$ cat src/rtl/dm_pkg.sv
// dm_pkg: shared definitions for dm_window_streamer.
//   state_t     - streamer FSM states
//   ceil_div    - integer ceiling division used to size words-per-window
//   WPW_DEFAULT - words per window for the default 3x3 8-bit / 32-bit configuration
package dm_pkg;

  typedef enum logic [2:0] {
    S_IDLE,
    S_LOAD,
    S_SEND,
    S_DRAIN,
    S_DONE
  } state_t;

  function automatic int unsigned ceil_div(input int unsigned a, input int unsigned b);
    return (a + b - 1) / b;
  endfunction

  localparam int unsigned WPW_DEFAULT = ceil_div(3 * 3 * 8, 32);

endpackage

$ cat src/rtl/dm_word_packer.sv
// dm_word_packer: delays the BRAM read enable by RD_LAT cycles to form a capture
// strobe, tracks which word of the window is arriving, and scatters the elements
// of each DWIDTH-bit word into an N_ELEM*BW window register (element 0 in LSBs).
// Bytes of the final word beyond N_ELEM are dropped.
// Ports:
//   clk, rst  clock, async active-high reset
//   clr       restart word indexing (new run)
//   rd_en     read enable issued to the BRAM this cycle
//   q         BRAM read data
//   last      strobe for the final word of a window (window complete on this edge)
//   window    assembled window
module dm_word_packer
  import dm_pkg::*;
#(
  parameter int unsigned N_ELEM = 9,
  parameter int unsigned BW     = 8,
  parameter int unsigned DWIDTH = 32,
  parameter int unsigned RD_LAT = 1
) (
  input  logic                   clk,
  input  logic                   rst,
  input  logic                   clr,
  input  logic                   rd_en,
  input  logic [DWIDTH-1:0]      q,
  output logic                   last,
  output logic [N_ELEM*BW-1:0]   window
);

  localparam int unsigned EPW = DWIDTH / BW;
  localparam int unsigned WPW = ceil_div(N_ELEM * BW, DWIDTH);
  localparam int unsigned IW  = (WPW > 1) ? $clog2(WPW) : 1;

  logic [RD_LAT-1:0]    pipe;
  logic                 strobe;
  logic [IW-1:0]        idx;
  logic [N_ELEM*BW-1:0] buffer;

  assign strobe = pipe[RD_LAT-1];
  assign last   = strobe && (idx == IW'(WPW - 1));
  assign window = buffer;

  always_ff @(posedge clk or posedge rst) begin
    if (rst) begin
      pipe   <= '0;
      idx    <= '0;
      buffer <= '0;
    end else begin
      pipe[0] <= rd_en;
      for (int unsigned i = 1; i < RD_LAT; i++) pipe[i] <= pipe[i-1];
      if (clr) begin
        idx <= '0;
      end else if (strobe) begin
        // Each element belongs to word e/EPW at lane e%EPW.
        for (int unsigned e = 0; e < N_ELEM; e++) begin
          if (idx == IW'(e / EPW)) buffer[e*BW +: BW] <= q[(e % EPW)*BW +: BW];
        end
        idx <= last ? '0 : idx + 1'b1;
      end
    end
  end

endmodule

$ cat src/rtl/dm_window_streamer.sv
// dm_window_streamer: streams NUM windows of KHxKW ifmap/weight elements read from
// BRAM0/BRAM1 (packed DWIDTH-bit words) to a CNN kernel over valid/ready, and writes
// every kernel result to BRAM2 at consecutive addresses.
// Build option: define DM_WEIGHT_REUSE_EN to read weights only for the first window
// and hold them for the rest of the run; otherwise weights are re-read per window.
// Ports:
//   clk, rst                 clock, async active-high reset
//   i_run, i_num_win         start pulse (IDLE only) and window count latched on start
//   o_idle, o_done           FSM idle, one-cycle run-complete pulse
//   addr_b0/en_b0/q_b0       ifmap read port
//   addr_b1/en_b1/q_b1       weight read port
//   addr_b2/en_b2/we_b2/d_b2 result write port
//   o_k_valid/i_k_ready      window handshake, o_k_fmap/o_k_weight window data
//   i_k_result/i_k_valid     kernel result (no backpressure)
module dm_window_streamer
  import dm_pkg::*;
#(
  parameter int unsigned KH     = 3,
  parameter int unsigned KW     = 3,
  parameter int unsigned IF_BW  = 8,
  parameter int unsigned W_BW   = 8,
  parameter int unsigned AC_BW  = 20,
  parameter int unsigned DWIDTH = 32,
  parameter int unsigned AWIDTH = 8,
  parameter int unsigned RD_LAT = 1,
  parameter int unsigned NW_BW  = 8
) (
  input  logic                   clk,
  input  logic                   rst,
  input  logic                   i_run,
  input  logic [NW_BW-1:0]       i_num_win,
  output logic                   o_idle,
  output logic                   o_done,
  output logic [AWIDTH-1:0]      addr_b0,
  output logic                   en_b0,
  input  logic [DWIDTH-1:0]      q_b0,
  output logic [AWIDTH-1:0]      addr_b1,
  output logic                   en_b1,
  input  logic [DWIDTH-1:0]      q_b1,
  output logic [AWIDTH-1:0]      addr_b2,
  output logic                   en_b2,
  output logic                   we_b2,
  output logic [DWIDTH-1:0]      d_b2,
  output logic                   o_k_valid,
  input  logic                   i_k_ready,
  output logic [KH*KW*IF_BW-1:0] o_k_fmap,
  output logic [KH*KW*W_BW-1:0]  o_k_weight,
  input  logic [AC_BW-1:0]       i_k_result,
  input  logic                   i_k_valid
);

  localparam int unsigned N_ELEM = KH * KW;
  localparam int unsigned WPW    = ceil_div(N_ELEM * IF_BW, DWIDTH);
  localparam int unsigned IW     = $clog2(WPW + 1);

  state_t            state, state_nx;
  logic [NW_BW-1:0]  num;
  logic [NW_BW-1:0]  win_sent;
  logic [NW_BW-1:0]  res_done;
  logic [IW-1:0]     issue_cnt;
  logic [AWIDTH-1:0] rd_addr0, rd_addr1, wr_addr;
  logic              start, issue, hs, wr, load_done;
  logic              fmap_last, wt_last;
  logic              more_windows;

`ifdef DM_WEIGHT_REUSE_EN
  logic first_win;
`endif

  assign start        = (state == S_IDLE) && i_run;
  assign issue        = (state == S_LOAD) && (issue_cnt != IW'(WPW));
  assign hs           = (state == S_SEND) && i_k_ready;
  assign wr           = i_k_valid && (state != S_IDLE);
  // The weight packer only ever finishes on the same edge as the ifmap packer.
  assign load_done    = fmap_last || wt_last;
  assign more_windows = ({1'b0, win_sent} + 1'b1) < {1'b0, num};

  assign addr_b0 = rd_addr0;
  assign addr_b1 = rd_addr1;
  assign en_b0   = issue;
`ifdef DM_WEIGHT_REUSE_EN
  assign en_b1   = issue && first_win;
`else
  assign en_b1   = issue;
`endif

  assign addr_b2 = wr_addr;
  assign en_b2   = wr;
  assign we_b2   = wr;
  assign d_b2    = wr ? {{(DWIDTH-AC_BW){1'b0}}, i_k_result} : '0;

  always_comb begin
    state_nx  = state;
    o_idle    = 1'b0;
    o_done    = 1'b0;
    o_k_valid = 1'b0;
    case (state)
      S_IDLE: begin
        o_idle = 1'b1;
        if (i_run) state_nx = (i_num_win == '0) ? S_DONE : S_LOAD;
      end
      S_LOAD: begin
        if (load_done) state_nx = S_SEND;
      end
      S_SEND: begin
        o_k_valid = 1'b1;
        if (i_k_ready) state_nx = more_windows ? S_LOAD : S_DRAIN;
      end
      S_DRAIN: begin
        if (res_done == num) state_nx = S_DONE;
      end
      S_DONE: begin
        o_done   = 1'b1;
        state_nx = S_IDLE;
      end
      default: state_nx = S_IDLE;
    endcase
  end

  always_ff @(posedge clk or posedge rst) begin
    if (rst) begin
      state     <= S_IDLE;
      num       <= '0;
      win_sent  <= '0;
      res_done  <= '0;
      issue_cnt <= '0;
      rd_addr0  <= '0;
      rd_addr1  <= '0;
      wr_addr   <= '0;
`ifdef DM_WEIGHT_REUSE_EN
      first_win <= 1'b0;
`endif
    end else begin
      state <= state_nx;
      if (start) begin
        num       <= i_num_win;
        win_sent  <= '0;
        res_done  <= '0;
        issue_cnt <= '0;
        rd_addr0  <= '0;
        rd_addr1  <= '0;
        wr_addr   <= '0;
`ifdef DM_WEIGHT_REUSE_EN
        first_win <= 1'b1;
`endif
      end
      if (issue) begin
        issue_cnt <= issue_cnt + 1'b1;
        rd_addr0  <= rd_addr0 + 1'b1;
        if (en_b1) rd_addr1 <= rd_addr1 + 1'b1;
      end
      if (hs) begin
        win_sent  <= win_sent + 1'b1;
        issue_cnt <= '0;
`ifdef DM_WEIGHT_REUSE_EN
        first_win <= 1'b0;
`endif
      end
      if (wr) begin
        wr_addr  <= wr_addr + 1'b1;
        res_done <= res_done + 1'b1;
      end
    end
  end

  dm_word_packer #(
    .N_ELEM (N_ELEM),
    .BW     (IF_BW),
    .DWIDTH (DWIDTH),
    .RD_LAT (RD_LAT)
  ) u_fmap_packer (
    .clk    (clk),
    .rst    (rst),
    .clr    (start),
    .rd_en  (en_b0),
    .q      (q_b0),
    .last   (fmap_last),
    .window (o_k_fmap)
  );

  dm_word_packer #(
    .N_ELEM (N_ELEM),
    .BW     (W_BW),
    .DWIDTH (DWIDTH),
    .RD_LAT (RD_LAT)
  ) u_weight_packer (
    .clk    (clk),
    .rst    (rst),
    .clr    (start),
    .rd_en  (en_b1),
    .q      (q_b1),
    .last   (wt_last),
    .window (o_k_weight)
  );

endmodule

$ cat config.mk
export PLATFORM = asap7
export DESIGN_NAME = dm_window_streamer
export DESIGN_NICKNAME = d
export VERILOG_FILES = /design/src/rtl/dm_pkg.sv /design/src/rtl/dm_word_packer.sv /design/src/rtl/dm_window_streamer.sv
export SDC_FILE = /design/constraint.sdc
export NUM_CORES = 1
export LEC_CHECK = 0
export BUFFER_PORTS_ARGS = -buffer_cell BUFx2_ASAP7_75t_R
export CAP_MARGIN = 20
export CORE_ASPECT_RATIO = 0.8
export CORE_UTILIZATION = 35
export CORNER = TC
export CTS_CLUSTER_DIAMETER = 10
export DETAILED_ROUTE_END_ITERATION = 8
export GPL_ROUTABILITY_DRIVEN = 0
export GPL_TIMING_DRIVEN = 0
export PLACE_DENSITY = 0.63
export REMOVE_ABC_BUFFERS = 1
export SYNTH_ARGS = -nofsm -noshare
export SYNTH_HDL_FRONTEND = slang
export SYNTH_SLANG_ARGS = --single-unit
$ cat constraint.sdc
# times in ps, capacitances in fF
create_clock -name clk -period 953 [get_ports clk]
set_input_delay 190.6 -clock clk [delete_from_list [all_inputs] [get_ports clk]]
set_output_delay 190.6 -clock clk [all_outputs]
set_load 5 [all_outputs]
Word level (Yosys, flattened, before mapping)
Index checks and enable logic that the tools add are counted.
{"block": "totals", "wordCells": 92, "output_inout_bits": 207, "in_bits": 97, "reg_bits": 202}
{"block": "classes", "eq_ne": 14, "bitwise": 1, "addsub": 9, "muxes": 26, "magnitude_cmp": 1, "n_reduce_logical": 24}
{"op": "8-bit two-way mux", "count": 6}
{"op": "8-bit by 1-bit adder with 8-bit output (second input constant)", "count": 5}
{"op": "2-bit two-way mux", "count": 10}
{"op": "20-bit two-way mux", "count": 1}
{"op": "3-bit AND reduction", "count": 6}
{"op": "3-bit two-way mux", "count": 5}
{"op": "3-bit one-hot mux with 4 select lines", "count": 1}
{"op": "2-bit inequality test (second input constant)", "count": 5}
{"op": "8-bit by 1-bit adder with 9-bit output (second input constant)", "count": 1}
{"op": "9-bit by 8-bit less-than comparator with 1-bit output", "count": 1}
{"op": "8-bit == test", "count": 1}
{"op": "8-bit logical NOT", "count": 1}
{"op": "2-bit nonzero test", "count": 4}
{"op": "2-bit by 1-bit adder with 2-bit output (second input constant)", "count": 3}
{"op": "3-bit by 2-bit == test with 1-bit output (second input constant)", "count": 2}
{"op": "1-bit logical AND", "count": 6}
{"op": "3-bit nonzero test", "count": 2}
{"op": "2-bit by 1-bit == test with 1-bit output (second input constant)", "count": 2}
{"op": "2-bit == test (second input constant)", "count": 2}
{"op": "2-bit logical NOT", "count": 2}
{"op": "4-bit AND reduction", "count": 1}
{"op": "3-bit by 1-bit == test with 1-bit output (second input constant)", "count": 1}
{"op": "3-bit == test (second input constant)", "count": 1}
{"op": "3-bit logical NOT", "count": 1}
{"op": "other kinds (3)", "count": 5}

Depth between registers and ports, before layout
Gate-level depths: netlist of run 1.
{"block": "depth", "word_depth": 5, "depth_mapped": 10, "mapped_depth_nobuf": 8}

Hierarchy
From an unflattened synthesis of run 1, not the netlist that was laid out.
{"block": "unflattened", "hier_cells": 1038, "hier_area_um2": 149.022}
{"module": "dm_word_packer", "cells_each": 335, "seq_area_each_um2": 28.431, "n_inst": 2, "area_each_um2": 50.622}
{"module": "dm_window_streamer", "cells_each": 368, "seq_area_each_um2": 20.091, "n_inst": 1, "area_each_um2": 47.779}

Worst setup path after synthesis of run 1
OpenSTA, ideal clock, no wires.
{"block": "synth_path", "path_kind": "input -> output", "startpoint": "input i_k_valid", "endpoint": "output we_b2", "setup_slack_ps": 438.8, "path_stages": 5, "arrival_ps": 323.6, "t_required_ps": 762.4, "path_buffers": 3, "cell_sequence": "NAND2x1 -> BUFx3 -> INVx2 -> BUFx3 -> BUFx2"}
{"block": "synth_via", "elab_chain_len": 1}
{"element": "from (decl)", "line_no": "dm_window_streamer.sv:49", "text": "input logic i_k_valid"}
{"element": "1-bit logical AND", "line_no": "dm_window_streamer.sv:73", "text": "assign wr = i_k_valid && (state != S_IDLE);"}
{"element": "to (decl)", "line_no": "dm_window_streamer.sv:42", "text": "output logic we_b2,"}
No other way between the ends.

Final worst setup path of run 1
{"block": "layout_path", "startpoint": "register state[2]", "endpoint": "output we_b2"}
{"block": "layout_via", "elab_chain_len": 2}
{"element": "from (decl)", "line_no": "dm_window_streamer.sv:56", "text": "state_t state, state_nx;"}
{"element": "from (signal assigned)", "line_no": "dm_window_streamer.sv:134", "text": "state <= state_nx;"}
{"element": "3-bit nonzero test", "line_no": "dm_window_streamer.sv:73"}
{"element": "1-bit logical AND", "line_no": "dm_window_streamer.sv:73"}
No other way between the ends.

==> results.json, run 1 <==
{
  "critical_path.reg2reg.endpoint": "u_weight_packer.window[52]",
  "max_slew.worst_pin.slew_ps": 227,
  "vias_per_cell": 6.40,
  "drt_wl_total_mm": 3.20,
  "synth_seq_cells": 202,
  "floorplan.initialDensity": 0.354,
  "worst_reg2reg_startpoint": "state[2]",
  "maxCapViolCount": 0,
  "most_frequent_standard_cell_in_the_layout_excluding_fill_and_tap_cells": "BUFx2",
  "r2r_cells": 11,
  "synth_xor_xnor_area_share": 0.0134,
  "most_frequent_cells_in_the_layout": "BUFx2 (291), DFFASRHQNx1 (202), TIEHIx1 (202)",
  "clk_transition_reported_paths_ps": 15,
  "dr.pass1.iters": 3,
  "cts_inserted_buffers": 14,
  "placement.setup.worst_slack_ps": 340,
  "clk-insertion-delay-late_ps": 83,
  "gr-total-overflow": 0,
  "design.die.area_sq_um": 503,
  "simple_gate_area_share_of_the_yosys_netlist": 0.164,
  "cts_num_sinks": 202,
  "setup_slack_ps": 314,
  "clock_tree_from_tritoncts": "done",
  "ctsResizeCount": 0,
  "power.ir.vdd_worst_mv": 1.63,
  "final_core_utilization": 0.443,
  "outcome": "complete, no violations",
  "drt_iter0_drc": 188,
  "setup_viol": 0,
  "max_root_sink_buffers": 3,
  "worst-path-max-fanout": 26,
  "synthesis_warnings": 1,
  "post-route-cell-area_sq_um": 183,
  "seq_area_sq_um": 76.6,
  "worst-r2r-setup-slack_ps": 491,
  "hp-start": "addr_b0[7]",
  "critPathCaptureType": "output pin",
  "coreArea_sq_um": 412,
  "die_x_um": 24.8,
  "htree_levels": 1,
  "hold-worst-slack_ps": 68.0,
  "first_pass_grt_wire_length_mm": 4.99,
  "timing_max_transition_violations_final": 0,
  "timing_hold_violations_final": 0,
  "num_io_pins": 304,
  "synth_comb_area_leader": "compound AO/OA/AOI/OAI gates",
  "maxClockFrequency_mhz": 1570,
  "layout_worst_path_cycle_share": 0.670,
  "mappedNetlistArea_sq_um": 146,
  "post-cts-setup-buffers": 0,
  "power_per_standard_cell_area_mw_per_mm2": 8350,
  "rsz0062_at_grt": "false",
  "synth-compound-area-share": 0.181,
  "final.setup_skew_ps": 7.56,
  "fp-row-count": 67,
  "min_to": "addr_b0[7]",
  "detailedPlacementHpwl_mm": 2.42,
  "first_global_vias": 9679,
  "largest_net_degree_at_the_start_of_global_routing": 58,
  "num-fill-cells": 2076,
  "insertedDiodeCount": 0,
  "setup_tns_ps": 0,
  "post-route-min-period_ps": 639,
  "grt_use_total": 0.0753,
  "synth.yosys.seq_area_share": 0.525,
  "synth_fa_ha_area_frac": 0.00180,
  "vias": 10400,
  "timing.slew.headroom": 0.290,
  "cts_root_buf": "BUFx8",
  "synth.lib_cells_used.distinct": 43,
  "leakagePower_nw": 129,
  "min_path_type": "flop to flop",
  "remaining_number_of_nets_flagged_by_the_antenna_check_after_routing": 0,
  "crit_arrival_ps": 448,
  "remaining_drc_errors": 0,
  "start_kind": "flop",
  "cp_data_required_time_ps": 762,
  "area_growth_syn_to_layout_pct": 25.4,
  "placement.cell_area_sq_um": 177,
  "holdPathStages": 1,
  "final_net_count": 1580,
  "multi_input_comb_area_sq_um": 52.5,
  "criticalPathCategory": "flop to output pin",
  "final_layout_size_suffix_gt1_frac": 0.369,
  "chipHeight_um": 20.3,
  "synthCells": 1007,
  "post_drt_wl_per_cell_um": 1.97,
  "synth_area_per_cell_sq_um": 0.145,
  "ctsHoldBuffers": 0,
  "number_of_buffer_cells_added_on_primary_ports": 291
}
[synth_stat cells, drive strengths merged]
cell       instances  area share
DFFASRHQN        202        0.53
INV              201       0.061
OA21             172        0.12
NAND2            167        0.10
BUF               64       0.053
AO21              46       0.028
AND3              36       0.022
OR3               18       0.011
OAI21             17       0.014
AND2              14      0.0088
AO32              12      0.0096
OR4               10      0.0071
NOR2               9      0.0058
OR2                9      0.0060
XOR2               8      0.0089
XNOR2              4      0.0045
AO221              3      0.0031
OR5                3      0.0024
AOI21              2      0.0016
MAJ                2      0.0018
AO22               1     0.00090
AOI211             1      0.0012
NOR3               1      0.0011
OA211              1     0.00080
OA222              1      0.0012
OAI22              1      0.0010
TIEHI              1     0.00030
TIELO              1     0.00030
[layer usage]
| layer | GRT usage | routed length [um] |
|---|---|---|
| M6 | 0 | 0 |
| M3 | 0.140 | 1410 |
| M7 | 0 | 0 |
| M2 | 0.171 | 1250 |
| M4 | 0.0364 | 348 |
| M5 | 0.0243 | 199 |
[worst max-delay path, cell delays in order (launching register included)]
cell,delay (ps)
DFFASRHQNx1,75
NAND2x2,30
OR2x2,69
NAND2x1,71
INVx2,67
BUFx2,44
[logic make-up after synthesis]
group,after synthesis
xor+xnor,12
buf+inv,265
fa+ha+maj,2
simple gates,267
compound gates,257
flops,202
other cells,2
[metrics by stage]
step	instances	power, W
after floorplan	1155	0.00112
after global placement	1580	0.00131
after detailed placement	1601	0.00132
after CTS	1623	0.00154
after global routing	1623	0.00158
final	1623	0.00153
[where the power goes]
| part | switching [W] | internal (W) |
|---|---|---|
| Combinational | 0.000446 | 0.000354 |
| Sequential | 0.000101 | 0.000415 |
| Clock | 0.0000947 | 0.000117 |
| Total | 0.000641 | 0.000885 |
[how the worst max path moves through the flow]
stage	start	cells after the start	end	slack [ps]
2_1_floorplan	rst	1	addr_b0[0]	209
3_3_place_gp	rst	2	addr_b2[6]	22
3_5_place_dp	i_k_valid	4	we_b2	340
4_1_cts	state[2]	5	we_b2	316
5_1_grt	state[2]	5	en_b2	293
6_report	state[2]	5	we_b2	314
[flip-flops by register name, indices dropped and copies added (netlist names)]
name	flops
u_fmap_packer.window	72
u_fmap_packer.idx	2
issue_cnt	2
u_weight_packer.idx	2
state	3
res_done	8
num	8
addr_b2	8
u_weight_packer.pipe	1
addr_b0	8
addr_b1	8
win_sent	8
u_weight_packer.window	72
[cell type report]
| type | count | share of cell area |
|---|---|---|
| Clock buffer | 19 | 0.0282 |
| Clock inverter | 3 | 0.00319 |
| Inverter | 201 | 0.0490 |
| Multi-Input combinational cell | 538 | 0.288 |
| Sequential cell | 202 | 0.419 |
| Tap cell | 134 | 0.0214 |
| Tie cell | 214 | 0.0512 |
| Timing Repair Buffer | 312 | 0.140 |
Power figures use the tool's default switching activity.
==> inputs of run 2 (changes only) <==
ABC_AREA = 1   (was not set)
clock period = 670 ps   (was 953 ps; I/O delays follow)
==> results.json, run 2 <==
{
  "outcome": "complete, no violations",
  "timing_hold_violations_final": 0,
  "setup_viol": 0,
  "r2r_cells": 9,
  "synth_seq_cells": 202,
  "critPathCaptureType": "output pin",
  "power.ir.vdd_worst_mv": 2.62,
  "worst-path-max-fanout": 26,
  "number_of_buffer_cells_added_on_primary_ports": 291,
  "rsz0062_at_grt": "false",
  "clk-insertion-delay-late_ps": 79,
  "cts_root_buf": "BUFx8",
  "first_global_vias": 9498,
  "synth_area_per_cell_sq_um": 0.142,
  "most_frequent_standard_cell_in_the_layout_excluding_fill_and_tap_cells": "BUFx2",
  "holdPathStages": 1,
  "critPathBufInv": 2,
  "hold-worst-slack_ps": 56.3,
  "clk_transition_reported_paths_ps": 16,
  "cts_num_sinks": 202,
  "area_growth_syn_to_layout_pct": 23.3,
  "post_drt_wl_per_cell_um": 1.93,
  "path_cells": "NAND2x2, NOR2x2, INVx2, AND2x2, BUFx2",
  "ctsResizeCount": 0,
  "power_w": 0.00202,
  "setup_tns_ps": 0,
  "synth_flop_cell": "DFFASRHQNx1",
  "most_frequent_cells_in_the_layout": "BUFx2 (291), INVx1 (226), DFFASRHQNx1 (202), TIEHIx1 (202), AO21x1 (163)",
  "maxClockFrequency_mhz": 1980,
  "share_comb_of_total_power": 0.525,
  "critical_path_depth_in_cells": 5,
  "ctsHoldBuffers": 0,
  "netlist.top_cell.by_area": "DFFASRHQNx1",
  "post-cts-setup-buffers": 0,
  "drt_wl_total_mm": 3.12,
  "synth_top_cells_by_count": "INVx1 (227), DFFASRHQNx1 (202), AO21x1 (163), NOR2x1 (154), AND3x1 (42)",
  "design.die.area_sq_um": 496,
  "largest_net_degree_at_the_start_of_global_routing": 66,
  "timing.slew.headroom": 0.278,
  "criticalPathCategory": "flop to output pin",
  "synth_top_area_share": 0.533,
  "crit_arrival_ps": 371,
  "min_path_type": "flop to flop",
  "power.switching_fraction": 0.444,
  "synthCells": 1015,
  "mappedNetlistArea_sq_um": 144,
  "power_per_standard_cell_area_mw_per_mm2": 11400,
  "clockPowerShare": 0.128,
  "intPower_w": 0.00112,
  "final_layout_size_suffix_gt1_frac": 0.251,
  "layout_worst_path_cycle_share": 0.753,
  "gr-total-overflow": 0,
  "maxCapViolCount": 0,
  "synth.top_cells.by_area": "DFFASRHQNx1 (53%), AO21x1 (9.9%), NOR2x1 (9.4%)",
  "vias": 10000,
  "synthesis_warnings": 1,
  "remaining_number_of_nets_flagged_by_the_antenna_check_after_routing": 0,
  "cp_data_required_time_ps": 536,
  "final_net_count": 1576,
  "die_x_um": 24.7,
  "register_share_of_total_power": 0.347,
  "coreArea_sq_um": 402,
  "htree_levels": 1,
  "max_slew.worst_pin.slew_ps": 231,
  "cts_inserted_buffers": 13,
  "critPathMaxStageDelay_ps": 75,
  "net-switching-power_w": 0.000896,
  "num-fill-cells": 2032,
  "post-route-min-period_ps": 505,
  "remaining_drc_errors": 0,
  "start_kind": "flop",
  "synth.yosys.seq_area_share": 0.533,
  "final.setup_skew_ps": 6.08,
  "worst_path_max_delay_cell": "DFFASRHQNx1",
  "fp-row-count": 66,
  "num_io_pins": 304,
  "asyncSetResetFlopFracSynth": 1.00,
  "leakagePower_nw": 112,
  "grt_use_total": 0.0741,
  "dr.pass1.iters": 4,
  "detailedPlacementHpwl_mm": 2.29,
  "final_core_utilization": 0.441,
  "timing.critical_path.max_delay_family": "simple AND/OR/NAND/NOR gates",
  "vias_per_cell": 6.20,
  "drt_iter0_drc": 196,
  "max_root_sink_buffers": 3,
  "post-synth-top-count-cell": "INVx1",
  "insertedDiodeCount": 0,
  "floorplan.initialDensity": 0.357,
  "first_pass_grt_wire_length_mm": 4.88,
  "clock_tree_from_tritoncts": "done",
  "synth.lib_cells_used.distinct": 33,
  "timing_max_transition_violations_final": 0,
  "chipHeight_um": 20.1
}
[run 2: layout make-up]
class	count	area [sq um]	share of cell area
sequential	202	76.6	0.432
multi-input combinational	526	50.3	0.284
timing repair buffer	294	22.5	0.127
inverter	228	10.0	0.0566
tie	214	9.36	0.0528
clock buffer	15	4.11	0.0232
tap	132	3.85	0.0217
clock inverter	5	0.408	0.00230
[run 2: through the flow]
stage               instances  worst slack [ps]  area, sq um
global placement         1593              -204          171
CTS                      1616               159          177
floorplan                1170             -17.7          146
global route             1616               142          177
finish                   1616               165          177
detailed placement       1596               245          173
[run 2: logic make-up (layout without fill, tap and decap cells)]
group,Yosys count,after routing,synth area share
flip-flops,202,202,0.533
AO/OA/AOI/OAI,235,235,0.157
XOR/XNOR,13,13,0.0145
buffers and inverters,285,542,0.116
AND/OR/NAND/NOR,277,277,0.178
adder cells (fa/ha/maj),1,1,0.000913
other,2,214,0.000609
[run 2: power groups by stage]
stage                     registers, W  logic, W  clock network, W
after floorplan               0.000694  0.000811                 0
after global placement        0.000711   0.00106                 0
after detailed placement      0.000706   0.00107                 0
after CTS                     0.000702   0.00107          0.000264
after global routing          0.000711   0.00111          0.000275
final                         0.000700   0.00106          0.000259
[run 2: routing by layer]
layer | part of all wire | routed length (um) | vias to the layer above | GRT usage
M7 | 0 | 0 | - | 0
M5 | 0.056 | 176 | 0 | 0.0231
M6 | 0 | 0 | 0 | 0
M2 | 0.39 | 1210 | 5412 | 0.170
M3 | 0.45 | 1390 | 572 | 0.138
M4 | 0.11 | 346 | 200 | 0.0350
M1 | - | - | 3834 | -
[run 2: worst register-to-register path, stage by stage, from the launching register on]
cell and delay (ps):
DFFASRHQNx1 75, NAND2x2 27, NOR2x2 33, INVx2 59, AND2x2 60, NOR2x1 49, INVx1 27, OA21x2 29
NOR2x1 11, AO21x1 24
[run 2: final timing paths]
check / end / slack, ps / from
setup reg to reg: res_done[7] / 270 / state[0]
hold / removal: addr_b2[7] / 56 / addr_b2[7]
hold reg to reg: addr_b2[7] / 56 / addr_b2[7]
min in group asynchronous: u_weight_packer.window[12] / 78 / rst
setup / recovery: we_b2 / 165 / state[0]
max in group asynchronous: u_fmap_packer.window[55] / 449 / rst
==> inputs of run 3 (changes only) <==
PLACE_DENSITY = 0.65   (was 0.63)
clock period = 410 ps   (was 670 ps; I/O delays follow)
==> results.json, run 3 (synthesis gave the netlist of run 2 again) <==
{
  "most_frequent_standard_cell_in_the_layout_excluding_fill_and_tap_cells": "BUFx2",
  "placement.setup.worst_slack_ps": 9.66,
  "most_frequent_cells_in_the_layout": "BUFx2 (293), INVx1 (225), DFFASRHQNx1 (202), TIEHIx1 (202), AO21x1 (163)",
  "worst-path-max-fanout": 65,
  "maxCapViolCount": 0,
  "gr-total-overflow": 0,
  "clock_tree_from_tritoncts": "done",
  "timing_hold_violations_final": 0,
  "detailedPlacementHpwl_mm": 2.29,
  "drt_iter0_drc": 189,
  "remaining_drc_errors": 0,
  "floorplan.initialDensity": 0.357,
  "timing.critical_path.from": "state[0]",
  "chipHeight_um": 20.1,
  "clk_transition_reported_paths_ps": 16,
  "hold-worst-slack_ps": 18.8,
  "cts_root_buf": "BUFx8",
  "max_slew.worst_pin.slew_ps": 237,
  "area_growth_syn_to_layout_pct": 24.3,
  "fp-row-count": 66,
  "design.die.area_sq_um": 496,
  "criticalPathCategory": "flop to flop",
  "crit_arrival_ps": 474,
  "power.ir.vdd_worst_mv": 4.88,
  "grt_use_total": 0.0738,
  "power_w": 0.00336,
  "vias_per_cell": 6.21,
  "worst_reg2reg_startpoint": "state[0]",
  "final_layout_size_suffix_gt1_frac": 0.255,
  "die_x_um": 24.7,
  "number_of_buffer_cells_added_on_primary_ports": 291,
  "maxClockFrequency_mhz": 2490,
  "largest_net_degree_at_the_start_of_global_routing": 66,
  "final.setup_skew_ps": 6.05,
  "insertedDiodeCount": 0,
  "timing_max_transition_violations_final": 0,
  "cp_data_required_time_ps": 482,
  "r2r_cells": 8,
  "max_root_sink_buffers": 3,
  "min_path_type": "input pin to asynchronous set/reset pin",
  "htree_levels": 1,
  "drt_wl_total_mm": 3.12,
  "start_kind": "flop",
  "first_pass_grt_wire_length_mm": 4.83,
  "critical_path.reg2reg.endpoint": "u_fmap_packer.window[37]",
  "cts_num_sinks": 202,
  "power_per_standard_cell_area_mw_per_mm2": 18800,
  "layout_worst_path_cycle_share": 0.981,
  "cts_inserted_buffers": 14,
  "dr.pass1.iters": 4,
  "remaining_number_of_nets_flagged_by_the_antenna_check_after_routing": 0,
  "outcome": "complete, no violations",
  "clk-insertion-delay-late_ps": 82,
  "setup_viol": 0,
  "final_net_count": 1579,
  "worst-r2r-setup-slack_ps": 8,
  "first_global_vias": 9303,
  "leakagePower_nw": 113,
  "num_io_pins": 304,
  "post_drt_wl_per_cell_um": 1.92,
  "rsz0062_at_grt": "true",
  "critPathCaptureType": "flop",
  "ctsHoldBuffers": 0,
  "timing.slew.headroom": 0.259,
  "setup_slack_ps": 7.87,
  "post-route-min-period_ps": 402,
  "vias": 10100,
  "coreArea_sq_um": 402
}
[run 3: cell types whose count changed in the layout (fill, tap and decap cells not counted)]
cell | previous run | this run
INVx6 | 0 | 2
BUFx2 | 291 | 293
CKINVDCx10 | 0 | 1
AND2x4 | 1 | 2
INVx1 | 226 | 225
AND2x2 | 12 | 11
INVx4 | 4 | 2
INVx2 | 1 | 0
BUFx3 | 0 | 2
BUFx16f | 10 | 12
[run 3: worst max path at each step]
| stage | endpoint | depth (start not counted) | slack, ps |
|---|---|---|---|
| floorplan | addr_b0[0] | 1 | -226 |
| global placement | u_fmap_packer.window[37] | 2 | -411 |
| detailed placement | res_done[7] | 9 | 10 |
| CTS | we_b2 | 5 | 20 |
| global route | u_fmap_packer.window[37] | 8 | -1 |
| finish | u_fmap_packer.window[37] | 8 | 8 |
[run 3: repair_timing]
item | CTS | global route
gates resized for setup | 7 | 0
pin swaps | 1 | 2
setup endpoints to repair | 24 | 16
setup buffers | 2 | 0
[run 3: final cells by class]
cell class              instances  area [sq um]
inverters                     228          10.1
clock buffers                  19          4.90
well taps                     132          3.85
repair buffers                296          22.7
fillers                      2016           224
flip-flops and latches        202          76.6
tie cells                     214          9.36
multi-input cells             526          50.4
clock inverters                 4         0.627
[run 3: per-stage QoR]
step                      utilization  cells  TNS, ps  cell area, sq um
after floorplan                     -   1170   -45600               146
after global placement          0.426   1593   -80437               171
after detailed placement        0.429   1596        0               173
after CTS                       0.444   1621        0               179
after global routing            0.444   1621    -3.16               179
final                           0.444   1621        0               179
[run 3: where the power goes]
part / switching, W / internal [W]
logic: 0.00105 / 0.000691
registers: 0.000215 / 0.000930
clock network: 0.000215 / 0.000256
total: 0.00148 / 0.00188
[run 3: worst max-delay path, cell delays in order, from the launching register on]
cell and delay [ps]:
DFFASRHQNx1 77, NAND2x2 27, NOR2x2 23, BUFx3 36, AND2x4 28, NOR2x2 17
AND3x4 62, NOR2x1 32, AO21x1 28
[run 3: per-layer routing]
metal,GRT usage,vias to the layer above,wire length [um]
M1,-,3842,-
M2,0.167,5375,1170
M3,0.135,658,1360
M4,0.0422,187,430
M5,0.0212,0,161
M6,0,0,0
M7,0,-,0
